This run uses the IHP SG13G2 PDK with a modified .lib file. The gates' delay, capacitance and power values were changed, so the results differ from those of the original IHP SG13G2. The other PDK files (.lef, .gds, wire RC) are unchanged.

[src/rtl/ahb_ssram_bridge_if.sv]
// AHB-Lite bus bundle between a master (or interconnect) and the SSRAM bridge.
// Carries address/control, write data, bus-level hready and the slave response.
// Modports: master drives the request side, slave drives hreadyout/hresp/hrdata.
interface ahb_ssram_bridge_if;
  logic        hsel;
  logic [31:0] haddr;
  logic [1:0]  htrans;
  logic        hwrite;
  logic [2:0]  hsize;
  logic [31:0] hwdata;
  logic        hready;
  logic        hreadyout;
  logic        hresp;
  logic [31:0] hrdata;

  modport master (
    output hsel, haddr, htrans, hwrite, hsize, hwdata, hready,
    input  hreadyout, hresp, hrdata
  );

  modport slave (
    input  hsel, haddr, htrans, hwrite, hsize, hwdata, hready,
    output hreadyout, hresp, hrdata
  );
endinterface

[src/rtl/ahb_ssram_bridge.sv]
// AHB-Lite slave to single-port 32-bit write-first sync SRAM bridge.
// Latency: reads return data the cycle after the address phase (one wait state
// when queued behind a write); writes commit at the edge ending the data phase;
// subword writes are read-modify-write; illegal transfers get a 2-cycle ERROR.
// Ports: clk, rst (async, active-high), ahb (slave modport of the AHB bundle),
// ram_en/ram_we/ram_addr/ram_din towards the RAM, ram_dout back from it.
module ahb_ssram_bridge #(
  parameter int ADDR_WIDTH = 10
) (
  input  logic                  clk,
  input  logic                  rst,
  ahb_ssram_bridge_if.slave     ahb,
  output logic                  ram_en,
  output logic                  ram_we,
  output logic [ADDR_WIDTH-1:0] ram_addr,
  output logic [31:0]           ram_din,
  input  logic [31:0]           ram_dout
);

  typedef enum logic [2:0] {
    S_IDLE  = 3'd0,
    S_RD    = 3'd1,
    S_WR    = 3'd2,
    S_STALL = 3'd3,
    S_ERR1  = 3'd4,
    S_ERR2  = 3'd5
  } state_t;

  state_t                state, state_nxt;

  // Data-phase registers captured on an accepted transfer
  logic [ADDR_WIDTH-1:0] addr_q;
  logic [1:0]            lane_q;
  logic [1:0]            size_q;
  logic                  write_q;

  logic                  ready_int;
  logic                  accept;
  logic                  legal;
  logic                  need_port;
  logic [ADDR_WIDTH-1:0] haddr_word;
  logic [3:0]            be;
  logic [31:0]           merged;

  // Upper address bits alias; htrans[0] only distinguishes NONSEQ from SEQ
  logic                  unused_bits;
  assign unused_bits = ^{ahb.haddr[31:ADDR_WIDTH+2], ahb.htrans[0]};

  assign haddr_word = ahb.haddr[ADDR_WIDTH+1:2];
  assign ready_int  = (state != S_STALL) && (state != S_ERR1);
  assign accept     = ahb.hsel && ahb.hready && ahb.htrans[1] && ready_int;

  assign legal = (ahb.hsize <= 3'd2)
              && !((ahb.hsize == 3'd1) && ahb.haddr[0])
              && !((ahb.hsize == 3'd2) && (ahb.haddr[1:0] != 2'b00));

  // Reads and subword writes (pre-read) use the RAM port in the address phase
  assign need_port = legal && (!ahb.hwrite || (ahb.hsize != 3'd2));

  // Little-endian lane enables for the pending write
  always_comb begin
    be = 4'b0000;
    case (size_q)
      2'd0:    be = 4'b0001 << lane_q;
      2'd1:    be = lane_q[1] ? 4'b1100 : 4'b0011;
      default: be = 4'b1111;
    endcase
  end

  always_comb begin
    merged = ram_dout;
    for (int i = 0; i < 4; i++) begin
      if (be[i]) merged[8*i +: 8] = ahb.hwdata[8*i +: 8];
    end
  end

  // State register and data-phase capture
  always_ff @(posedge clk or posedge rst) begin
    if (rst) begin
      state   <= S_IDLE;
      addr_q  <= '0;
      lane_q  <= 2'b00;
      size_q  <= 2'b00;
      write_q <= 1'b0;
    end else begin
      state <= state_nxt;
      if (accept) begin
        addr_q  <= haddr_word;
        lane_q  <= ahb.haddr[1:0];
        size_q  <= ahb.hsize[1:0];
        write_q <= ahb.hwrite;
      end
    end
  end

  // Next-state logic
  always_comb begin
    state_nxt = state;
    case (state)
      S_STALL: state_nxt = write_q ? S_WR : S_RD;
      S_ERR1:  state_nxt = S_ERR2;
      default: begin
        if (accept) begin
          if (!legal)
            state_nxt = S_ERR1;
          else if ((state == S_WR) && need_port)
            state_nxt = S_STALL;      // port is busy with the current write
          else
            state_nxt = ahb.hwrite ? S_WR : S_RD;
        end else begin
          state_nxt = S_IDLE;
        end
      end
    endcase
  end

  // Output logic
  always_comb begin
    ahb.hreadyout = ready_int;
    ahb.hresp     = (state == S_ERR1) || (state == S_ERR2);
    ahb.hrdata    = (state == S_RD) ? ram_dout : 32'h0;
    ram_en        = 1'b0;
    ram_we        = 1'b0;
    ram_addr      = '0;
    ram_din       = 32'h0;
    if (!rst) begin
      case (state)
        S_WR: begin
          ram_en   = 1'b1;
          ram_we   = 1'b1;
          ram_addr = addr_q;
          ram_din  = merged;
        end
        S_STALL: begin
          ram_en   = 1'b1;
          ram_addr = addr_q;
        end
        default: begin
          // Address-phase read straight from the bus when the port is free
          if (accept && need_port) begin
            ram_en   = 1'b1;
            ram_addr = haddr_word;
          end
        end
      endcase
    end
  end

endmodule
[src/flat_wrapper.sv]
// flat-port wrapper written by rule: the top's interface ports become plain ports
module ahb_ssram_bridge_flat 
#(
  parameter int ADDR_WIDTH = 10
)
  (clk, rst, ram_en, ram_we, ram_addr, ram_din, ram_dout, ahb_hsel, ahb_haddr, ahb_htrans, ahb_hwrite, ahb_hsize, ahb_hwdata, ahb_hready, ahb_hreadyout, ahb_hresp, ahb_hrdata);
  ahb_ssram_bridge_if ahb_i ();
  input  logic clk;
  input  logic rst;
  output logic ram_en;
  output logic ram_we;
  output logic [ADDR_WIDTH-1:0] ram_addr;
  output logic [31:0] ram_din;
  input  logic [31:0] ram_dout;
  input wire logic [$bits(ahb_i.hsel)-1:0] ahb_hsel;
  input wire logic [$bits(ahb_i.haddr)-1:0] ahb_haddr;
  input wire logic [$bits(ahb_i.htrans)-1:0] ahb_htrans;
  input wire logic [$bits(ahb_i.hwrite)-1:0] ahb_hwrite;
  input wire logic [$bits(ahb_i.hsize)-1:0] ahb_hsize;
  input wire logic [$bits(ahb_i.hwdata)-1:0] ahb_hwdata;
  input wire logic [$bits(ahb_i.hready)-1:0] ahb_hready;
  output wire logic [$bits(ahb_i.hreadyout)-1:0] ahb_hreadyout;
  output wire logic [$bits(ahb_i.hresp)-1:0] ahb_hresp;
  output wire logic [$bits(ahb_i.hrdata)-1:0] ahb_hrdata;
  assign ahb_i.hsel = ahb_hsel;
  assign ahb_i.haddr = ahb_haddr;
  assign ahb_i.htrans = ahb_htrans;
  assign ahb_i.hwrite = ahb_hwrite;
  assign ahb_i.hsize = ahb_hsize;
  assign ahb_i.hwdata = ahb_hwdata;
  assign ahb_i.hready = ahb_hready;
  assign ahb_hreadyout = ahb_i.hreadyout;
  assign ahb_hresp = ahb_i.hresp;
  assign ahb_hrdata = ahb_i.hrdata;
  ahb_ssram_bridge #(.ADDR_WIDTH(ADDR_WIDTH)) u_core (.clk(clk), .rst(rst), .ahb(ahb_i), .ram_en(ram_en), .ram_we(ram_we), .ram_addr(ram_addr), .ram_din(ram_din), .ram_dout(ram_dout));
endmodule
[config.mk]
export PLATFORM = ihp-sg13g2
export DESIGN_NAME = ahb_ssram_bridge_flat
export DESIGN_NICKNAME = d
export VERILOG_FILES = /design/src/rtl/ahb_ssram_bridge_if.sv /design/src/rtl/ahb_ssram_bridge.sv /design/src/flat_wrapper.sv
export SDC_FILE = /design/constraint.sdc
export NUM_CORES = 1
export LEC_CHECK = 0
export CAP_MARGIN = 20
export CORE_MARGIN = 18
export CORE_UTILIZATION = 50
export CTS_BUF_LIST = sg13g2_buf_4 sg13g2_buf_8
export DETAILED_ROUTE_END_ITERATION = 8
export DONT_BUFFER_PORTS = 1
export LIB_FILES = /design/modified/sg13g2_stdcell_typ_1p20V_25C.lib
export PLACE_DENSITY_LB_ADDON = 0.25
export SKIP_LAST_GASP = 1
export SYNTH_ARGS = -nofsm -noshare
export SYNTH_HDL_FRONTEND = slang
export SYNTH_SLANG_ARGS = --single-unit
[constraint.sdc]
create_clock -name clk -period 1.3 [get_ports clk]
set_input_delay 0.065 -clock clk [delete_from_list [all_inputs] [get_ports clk]]
set_output_delay 0.065 -clock clk [all_outputs]
set_load 0.005 [all_outputs]
[ihp-sg13g2_excerpts/config.mk]
# Some lines of ihp-sg13g2/config.mk
# A value set with ?= is a default, which the design's own settings replace.
export DONT_USE_CELLS += \
sg13g2_lgcp_1 \
sg13g2_sighold \
sg13g2_slgcp_1 \
sg13g2_dfrbp_2
export MIN_ROUTING_LAYER    ?= Metal2
export MAX_ROUTING_LAYER    ?= Metal5
[ihp-sg13g2_excerpts/tech.lef]
# Some lines of ihp-sg13g2/lef/sg13g2_tech.lef
LAYER Metal1
  TYPE ROUTING ;
  DIRECTION HORIZONTAL ;
  PITCH 0.42 ;
  WIDTH 0.16 ;
END Metal1
LAYER Metal2
  TYPE ROUTING ;
  DIRECTION VERTICAL ;
  PITCH 0.48 ;
  WIDTH 0.20 ;
END Metal2
LAYER Metal3
  TYPE ROUTING ;
  DIRECTION HORIZONTAL ;
  PITCH 0.42 ;
  WIDTH 0.20 ;
END Metal3
LAYER Metal4
  TYPE ROUTING ;
  DIRECTION VERTICAL ;
  PITCH 0.48 ;
  WIDTH 0.20 ;
END Metal4
LAYER Metal5
  TYPE ROUTING ;
  DIRECTION HORIZONTAL ;
  PITCH 0.42 ;
  WIDTH 0.20 ;
END Metal5
# Some lines of ihp-sg13g2/lef/sg13g2_stdcell.lef
SITE CoreSite
  CLASS CORE ;
  SIZE 0.48 BY 3.78 ;
END CoreSite
[ihp-sg13g2_excerpts/setRC.tcl]
# Some lines of ihp-sg13g2/setRC.tcl
# kohm/um and pF/um, for estimates until the routed wires are extracted.
set_layer_rc -layer Metal2 -resistance 2.53519E-03 -capacitance 1.69121E-04
set_layer_rc -layer Metal3 -resistance 1.54329E-03 -capacitance 1.82832E-04
set_layer_rc -layer Metal4 -resistance 6.31424E-04 -capacitance 1.66454E-04
set_layer_rc -layer Metal5 -resistance 6.84051E-04 -capacitance 8.57431E-05
set_wire_rc -signal -resistance 2.07259E-03 -capacitance 1.73072E-04
set_wire_rc -clock -resistance 2.48603E-03 -capacitance 1.44812E-04
[ihp-sg13g2_excerpts/modified/cells.lib]
/* modified .lib: these are not the original PDK's values */
/* An excerpt, not the whole library; the values are the modified ones that the flow read. It holds,
   for a selection of cell families, the type with the most instances after synthesis. It also
   covers part of the worst setup path after synthesis. Some of that path's arcs have their delay
   table, with only the index points near the path's slews and loads. Where several tables fit an
   arc's edges, the slowest sets its delay; tables that set no delay on this path are left out.
   Further tables are examples, with their first few index points only. Other cells, attributes and
   tables are omitted. */
/* /design/modified/sg13g2_stdcell_typ_1p20V_25C.lib (modified) */
library (sg13g2_stdcell_typ_1p20V_25C) {
  delay_model : table_lookup;
  capacitive_load_unit (1,pf);
  leakage_power_unit : "1pW";
  time_unit : "1ns";
  voltage_unit : "1V";
  input_threshold_pct_fall : 50;
  input_threshold_pct_rise : 50;
  nom_voltage : 1.2;
  output_threshold_pct_fall : 50;
  output_threshold_pct_rise : 50;
  slew_lower_threshold_pct_fall : 20;
  slew_lower_threshold_pct_rise : 20;
  slew_upper_threshold_pct_fall : 80;
  slew_upper_threshold_pct_rise : 80;
  power_lut_template (POWER_7x7ds1) {
    variable_1 : input_transition_time;
    variable_2 : total_output_net_capacitance;
  }
  lu_table_template (TIMING_DELAY_7x7ds1) {
    variable_1 : input_net_transition;
    variable_2 : total_output_net_capacitance;
  }
  power_lut_template (passive_POWER_7x1ds1) {
    variable_1 : input_transition_time;
  }
  cell (sg13g2_a21oi_1) {
    area : 9.072;
    cell_leakage_power : 92.7264;
    pin (Y) {
      direction : "output";
      function : "!((A1*A2)+B1)";
      timing () {
        related_pin : "A1";
        timing_sense : negative_unate;
        timing_type : combinational;
        cell_rise (TIMING_DELAY_7x7ds1) {
          index_1 ("0.0186, 0.0966, 0.174");
          index_2 ("0.001, 0.0234, 0.039");
          values ( \
            "0.0473793, 0.18049, 0.271423", \
            "0.0733743, 0.213274, 0.304635", \
            "0.087604, 0.240837, 0.333361" \
          );
        }
      }
      internal_power () {
        related_pin : "B1";
        rise_power (POWER_7x7ds1) {
          index_1 ("0.0186, 0.0966");
          index_2 ("0.001, 0.0234, 0.039");
          values ( \
            "0.00257959, 0.00309428, 0.0030468", \
            "0.00251122, 0.00280801, 0.00286326" \
          );
        }
      }
    }
    pin (A1) {
      direction : "input";
      capacitance : 0.00328517;
    }
    pin (A2) {
      direction : "input";
      capacitance : 0.00332394;
    }
    pin (B1) {
      direction : "input";
      capacitance : 0.00313734;
    }
  }
  cell (sg13g2_and2_1) {
    area : 9.072;
    cell_leakage_power : 187.15;
    pin (X) {
      direction : "output";
      function : "(A*B)";
      timing () {
        related_pin : "A";
        timing_sense : positive_unate;
        timing_type : combinational;
        cell_rise (TIMING_DELAY_7x7ds1) {
          index_1 ("0.0186, 0.0966");
          index_2 ("0.001, 0.0234");
          values ( \
            "0.0609937, 0.124275", \
            "0.0906082, 0.154785" \
          );
        }
      }
    }
    pin (A) {
      direction : "input";
      capacitance : 0.00241543;
    }
    pin (B) {
      direction : "input";
      capacitance : 0.00240931;
    }
  }
  cell (sg13g2_buf_1) {
    area : 7.2576;
    cell_leakage_power : 180.92;
    pin (X) {
      direction : "output";
      function : "A";
    }
    pin (A) {
      direction : "input";
      capacitance : 0.00255763;
    }
  }
  cell (sg13g2_buf_16) {
    area : 45.36;
    pin (X) {
      direction : "output";
      function : "A";
      timing () {
        related_pin : "A";
        timing_sense : positive_unate;
        timing_type : combinational;
        cell_rise (TIMING_DELAY_7x7ds1) {
          index_1 ("0.0186, 0.0966");
          index_2 ("0.001, 0.3744");
          values ( \
            "0.0722008, 0.167625", \
            "0.120757, 0.217721" \
          );
        }
      }
    }
    pin (A) {
      direction : "input";
      capacitance : 0.0192664;
    }
  }
  cell (sg13g2_buf_8) {
    area : 23.5872;
    pin (X) {
      direction : "output";
      function : "A";
      timing () {
        related_pin : "A";
        timing_sense : positive_unate;
        timing_type : combinational;
        cell_rise (TIMING_DELAY_7x7ds1) {
          index_1 ("0.0186, 0.0966");
          index_2 ("0.001, 0.1872");
          values ( \
            "0.0720728, 0.166037", \
            "0.120845, 0.216327" \
          );
        }
      }
    }
    pin (A) {
      direction : "input";
      capacitance : 0.00967933;
    }
  }
  cell (sg13g2_dfrbpq_1) {
    area : 48.9888;
    cell_leakage_power : 760.669;
    pin (Q) {
      direction : "output";
      function : "IQ";
      timing () {
        related_pin : "CLK";
        timing_sense : non_unate;
        timing_type : rising_edge;
        cell_rise (TIMING_DELAY_7x7ds1) {
          index_1 ("0.0186, 0.0966");
          index_2 ("0.001, 0.0234");
          values ( \
            "0.137555, 0.194969", \
            "0.170617, 0.228538" \
          );
        }
      }
    }
    pin (CLK) {
      direction : "input";
      capacitance : 0.00243732;
      internal_power () {
        rise_power (passive_POWER_7x1ds1) {
          index_1 ("0.0186, 0.0966, 0.174");
          values ( \
            "0.0112677, 0.0108737, 0.0109006" \
          );
        }
      }
    }
    pin (D) {
      direction : "input";
      capacitance : 0.00124927;
    }
    pin (RESET_B) {
      direction : "input";
      capacitance : 0.00447626;
    }
    ff (IQ,IQN) {
      clear : "RESET_B'";
      clocked_on : "CLK";
      next_state : "D";
    }
  }
  cell (sg13g2_inv_1) {
    area : 5.4432;
    cell_leakage_power : 86.3144;
    pin (Y) {
      direction : "output";
      function : "!(A)";
    }
    pin (A) {
      direction : "input";
      capacitance : 0.00329757;
    }
  }
  cell (sg13g2_inv_2) {
    area : 7.2576;
    pin (Y) {
      direction : "output";
      function : "!(A)";
      timing () {
        related_pin : "A";
        timing_sense : negative_unate;
        timing_type : combinational;
        cell_fall (TIMING_DELAY_7x7ds1) {
          index_1 ("0.0186, 0.0966, 0.174");
          index_2 ("0.001, 0.0468");
          values ( \
            "0.0167837, 0.0695169", \
            "0.0331916, 0.113732", \
            "0.0416733, 0.146654" \
          );
        }
      }
    }
    pin (A) {
      direction : "input";
      capacitance : 0.00652611;
    }
  }
  cell (sg13g2_mux2_1) {
    area : 18.144;
    cell_leakage_power : 369.509;
    pin (X) {
      direction : "output";
      function : "(!S*A0)+(S*A1)";
      timing () {
        related_pin : "S";
        timing_sense : negative_unate;
        timing_type : combinational;
        when : "(A0 * !A1)";
        cell_fall (TIMING_DELAY_7x7ds1) {
          index_1 ("0.0186, 0.0966");
          index_2 ("0.001, 0.0234");
          values ( \
            "0.139993, 0.206731", \
            "0.173712, 0.240377" \
          );
        }
      }
    }
    pin (A0) {
      direction : "input";
      capacitance : 0.00322544;
    }
    pin (A1) {
      direction : "input";
      capacitance : 0.00334615;
    }
    pin (S) {
      direction : "input";
      capacitance : 0.00585836;
    }
  }
  cell (sg13g2_mux2_2) {
    area : 19.9584;
    pin (X) {
      direction : "output";
      function : "(!S*A0)+(S*A1)";
      timing () {
        related_pin : "S";
        timing_sense : negative_unate;
        timing_type : combinational;
        when : "(A0 * !A1)";
        cell_rise (TIMING_DELAY_7x7ds1) {
          index_1 ("0.0186, 0.0966");
          index_2 ("0.001, 0.0468");
          values ( \
            "0.128871, 0.207339", \
            "0.162644, 0.241175" \
          );
        }
      }
    }
    pin (A0) {
      direction : "input";
      capacitance : 0.00321561;
    }
    pin (A1) {
      direction : "input";
      capacitance : 0.00333531;
    }
    pin (S) {
      direction : "input";
      capacitance : 0.00584893;
    }
  }
  cell (sg13g2_nand2_1) {
    area : 7.2576;
    cell_leakage_power : 61.7467;
    pin (Y) {
      direction : "output";
      function : "!(A*B)";
      timing () {
        related_pin : "A";
        timing_sense : negative_unate;
        timing_type : combinational;
        cell_rise (TIMING_DELAY_7x7ds1) {
          index_1 ("0.0186, 0.0966");
          index_2 ("0.001, 0.0234");
          values ( \
            "0.0165841, 0.063408", \
            "0.0319051, 0.0945445" \
          );
        }
      }
      internal_power () {
        related_pin : "B";
        rise_power (POWER_7x7ds1) {
          index_1 ("0.0186, 0.0966");
          index_2 ("0.001, 0.0234, 0.039");
          values ( \
            "0.00159206, 0.00171248, 0.00169234", \
            "0.00146756, 0.00160138, 0.00160562" \
          );
        }
      }
    }
    pin (A) {
      direction : "input";
      capacitance : 0.0031168;
    }
    pin (B) {
      direction : "input";
      capacitance : 0.00321637;
    }
  }
  cell (sg13g2_nor2b_1) {
    area : 9.072;
    cell_leakage_power : 205.808;
    pin (Y) {
      direction : "output";
      function : "!(A+!B_N)";
      timing () {
        related_pin : "A";
        timing_sense : negative_unate;
        timing_type : combinational;
        cell_rise (TIMING_DELAY_7x7ds1) {
          index_1 ("0.0186, 0.0966");
          index_2 ("0.001, 0.0234");
          values ( \
            "0.0317898, 0.151279", \
            "0.0524287, 0.183024" \
          );
        }
      }
    }
    pin (A) {
      direction : "input";
      capacitance : 0.00274807;
    }
    pin (B_N) {
      direction : "input";
      capacitance : 0.00212997;
    }
  }
  cell (sg13g2_o21ai_1) {
    area : 9.072;
    cell_leakage_power : 135.505;
    pin (Y) {
      direction : "output";
      function : "!((A1+A2)*B1)";
      timing () {
        related_pin : "A1";
        timing_sense : negative_unate;
        timing_type : combinational;
        cell_rise (TIMING_DELAY_7x7ds1) {
          index_1 ("0.0186, 0.0966, 0.174");
          index_2 ("0.001, 0.0234, 0.039");
          values ( \
            "0.0481259, 0.161011, 0.238308", \
            "0.0686508, 0.184343, 0.261844", \
            "0.0819965, 0.204311, 0.282095" \
          );
        }
      }
    }
    pin (A1) {
      direction : "input";
      capacitance : 0.00289953;
    }
    pin (A2) {
      direction : "input";
      capacitance : 0.00287292;
    }
    pin (B1) {
      direction : "input";
      capacitance : 0.00276028;
    }
  }
  cell (sg13g2_or3_1) {
    area : 12.7008;
    cell_leakage_power : 147.527;
    pin (X) {
      direction : "output";
      function : "(A+B+C)";
      timing () {
        related_pin : "A";
        timing_sense : positive_unate;
        timing_type : combinational;
        cell_rise (TIMING_DELAY_7x7ds1) {
          index_1 ("0.0186, 0.0966");
          index_2 ("0.001, 0.0234");
          values ( \
            "0.0645564, 0.132197", \
            "0.105442, 0.173477" \
          );
        }
      }
    }
    pin (A) {
      direction : "input";
      capacitance : 0.00316496;
    }
    pin (B) {
      direction : "input";
      capacitance : 0.00308371;
    }
    pin (C) {
      direction : "input";
      capacitance : 0.00293176;
    }
  }
}
Results with the modified .lib:
# == Cells and area after synthesis, for the excerpt's cell types ==
# synth_cell_usage
lib_cell,n,total_area_um2
nand2_1,87,631.4
a21oi_1,38,344.7
and2_1,33,299.4
dfrbpq_1,18,881.8
mux2_1,15,272.2
buf_1,14,101.6
inv_1,5,27.2
nor2b_1,3,27.2
buf_16,1,45.4
buf_8,1,23.6
mux2_2,1,20.0
or3_1,1,12.7
o21ai_1,1,9.1
inv_2,1,7.3
other types (13),37,389.7
all cells,256,3093.2

# == Slew, load and delay along the worst setup path after synthesis ==
# OpenSTA, ideal clock, no wires.
# synth_path_start
kind,reg2reg
launch_clock_arrival_ns,0.0000
# synth_path_arcs
lib_cell,pins,edges,input_transition_ns,fanout,load_cap_pF,cell_delay_ns
dfrbpq_1,CLK->Q,rise->rise,0.0000,4,0.0154,0.1666
inv_2,A->Y,rise->fall,0.0639,3,0.0115,0.0422
mux2_2,S->X,fall->rise,0.0304,7,0.0236,0.1726
and2_1,A->X,rise->rise,0.0683,1,0.0098,0.1051
buf_8,A->X,rise->rise,0.0497,6,0.0492,0.1160
buf_16,A->X,rise->rise,0.0501,10,0.0591,0.1068
mux2_1,S->X,rise->fall,0.0386,1,0.0013,0.1494
# synth_path_end
arrival_time_ns,0.8586
t_required_ns,1.1922
slack_ns,0.3336

Results with the modified .lib:
==> flow_metrics.tcl <==
set metrics [dict create \
    layout_common_cells "nand2_1 (86), a21oi_1 (38), and2_1 (33)" \
    antenna_found_initial 0 \
    ys.flop_type "dfrbpq_1" \
    grt.overflow.total 0 \
    tns_ps 0 \
    synth.area.top_cells "dfrbpq_1 (29%), nand2_1 (20%), a21oi_1 (11%), and2_1 (9.7%), mux2_1 (8.8%)" \
    ir_worst_vdd_mv 7.56 \
    yosys.area.top_type "dfrbpq_1" \
    syn_avg_cell_area_um2 12.1 \
    cts-root-buf "buf_4" \
    grt_max_degree 9 \
    cp_slowest_stage_delay_ps 500 \
    numCtsBuffers 5 \
    numPortBuffers 0 \
    yosysUniqueCellTypes 27 \
    reg2reg_depth 5 \
    seqPwrFrac_pct 49.1 \
    path_buf_inv 2 \
    combPwrFrac_pct 39.5 \
    clock-skew-final_ps 4.93 \
    wl_metal3_um 3770 \
    finalNonFillerCells 283 \
    synthCells 256 \
    start_util_pct 52.3 \
    clkPwrFrac_pct 11.4 \
    p_sw_share_pct 33.0 \
    dieArea_um2 13100 \
    cellPowerDensity_nw_per_um2 692 \
    core_um2 5910 \
    taps 0 \
    final.min_clock_period_ps 1260 \
    area_growth_pct 13.7 \
    worst-slew-pin-transition_ps 333 \
    endpoint_kind "output port" \
    syn_nets 362 \
    internal-power_uw 1630 \
    drc_errors 0 \
    maxCapViolCount 0 \
    worstPathArrival_ps 1190 \
    status "complete, no violations" \
    min_from "ahb_hsize[2]" \
    hold_path.class "in2reg" \
    final_nets 389 \
    cts_tree "built" \
    finalSetupViolCount 0 \
    final-hold-violation-count 0 \
    yosys_register_bits 18 \
    startpoint "ahb_hsize[2]" \
    synth_warnings 1 \
    ant_nets 0 \
    fanout_violations 0 \
    slew_headroom_pct 86.7 \
    wl_per_cell_um 32.2 \
    rsz0062_at_grt "yes" \
    vias 1816 \
    yosysSeqAreaShare_pct 28.5 \
    critPathLaunchType "input pin" \
    placed_cells_incl_taps 256 \
    die_h_um 115 \
    hold_slack_ps 14.7 \
    dr.pass1.iters 4 \
    crit_path_top_delay_cell "dlygate4sd3_1" \
    wl_metal2_um 5020 \
    critical_path_class "in2out" \
    leakage_uw 0.229 \
    path_max_fanout 5 \
    totalWireLength_um 9100 \
    wl_metal4_um 314 \
    place_area_um2 3070 \
    syn_area_um2 3090 \
    min_to "u_core.state[0]" \
    period_share_pct 96.9 \
    crit_chain "dlygate4sd3_1 > a21oi_2 > nand4_1 > buf_2 > a22oi_1" \
    netSwitchingPower_uw 803 \
    holdPathStages 3 \
    grt_pass1_vias 1758 \
    p_total_uw 2430 \
    synth_top_area_share_pct 28.5 \
    path_clk_slew_ps 50 \
    cts_num_sinks 18 \
    postLayoutCellArea_um2 3520 \
    r2r-end "u_core.state[1]" \
    cts_max_path_buffers 2 \
    rows 20 \
    drive_gt1_share_pct 9.19 \
    slew_viol_final 0 \
    ios 184 \
    r2r_slack_ps 130 \
    htreeDepth 2 \
    grt_pass1_wl_um 12800 \
    drt_iter0_drc 110 \
    final_common_cell "nand2_1" \
    max_freq_mhz 794 \
    n_antenna_cell 0 \
    via_per_inst 6.42 \
    reg2reg_from "u_core.state[2]" \
    crit_required_ps 1240 \
    crit_family "buffers and inverters" \
    hpwl_um 7240 \
    worstSkewPairLatency_ps 250 \
    die_w_um 115 \
    routabilityCongestion 0.517 \
    grt_usage_pct 8.89 \
]
registers in the layout, summed over array words and instances (netlist names):
register        cells
u_core.addr_q      10
u_core.lane_q       2
u_core.size_q       2
u_core.state        3
u_core.write_q      1
cell type report:
| type | count | area, µm² |
|---|---|---|
| sequential | 18 | 887 |
| clock inverter | 2 | 10.9 |
| inverter | 6 | 34.5 |
| fill | 322 | 2400 |
| timing repair buffer | 38 | 508 |
| multi-input combinational | 214 | 2000 |
| clock buffer | 5 | 72.6 |
tightest hold or removal path: cells and delay by family:
kind | cells | cell delay, ps
AO/OA/AOI/OAI | 2 | 120
AND/OR/NAND/NOR | 1 | 50
per-stage QoR:
step                      setup slack, ps  util [%]
after floorplan                       334         -
after global placement                173      51.9
after detailed placement              142      51.9
after CTS                           -1.43      58.7
after global routing                -46.2      59.5
final                                40.2      59.5
worst max path at each step:
| stage | end | depth (start not counted) |
|---|---|---|
| 6_report | ram_addr[9] | 5 |
| 5_1_grt | ram_addr[3] | 5 |
| 4_1_cts | ahb_hrdata[29] | 6 |
| 3_5_place_dp | u_core.size_q[0] | 5 |
| 3_3_place_gp | ahb_hrdata[24] | 6 |
| 2_1_floorplan | u_core.size_q[1] | 6 |
cell usage after synthesis (3+ instances only):
cell and n:
nor2_1 3, nand4_1 3, a21oi_1 38, inv_1 5, mux2_1 15, nand2_1 87, and2_1 33, dfrbpq_1 18
nor2b_1 3, nand2b_1 4, a21o_1 5, buf_1 14, a22oi_1 10, nand3_1 3
metal layers:
layer	up-vias	share of wire, %	global-route usage [%]
Metal5	-	0	0
Metal4	0	3.5	0
Metal3	51	41	12.9
Metal2	853	55	24.0
Metal1	912	-	-
power by group through the flow:
stage               Sequential [µW]  Combinational, µW  Clock [µW]
floorplan                      1160                733           0
global placement               1190                873           0
detailed placement             1200                886           0
CTS                            1190                934         281
global route                   1220               1080         307
finish                         1190                960         279
repair_timing:
item / CTS / global route
endpoints found under the setup margin: 21 / 47
setup buffers: 1 / 2
resized for setup: 6 / 9
hold buffers: 17 / 0
pin swaps: 0 / 4
hold endpoints to repair: 18 / 0
kinds of logic after synthesis:
| logic type | Yosys count | synth area share (%) |
|---|---|---|
| simple gates | 143 | 37.4 |
| compound gates | 55 | 17.5 |
| mux | 16 | 9.44 |
| flops | 18 | 28.5 |
| buf+inv | 24 | 7.21 |
Power figures use the tool's default switching activity.
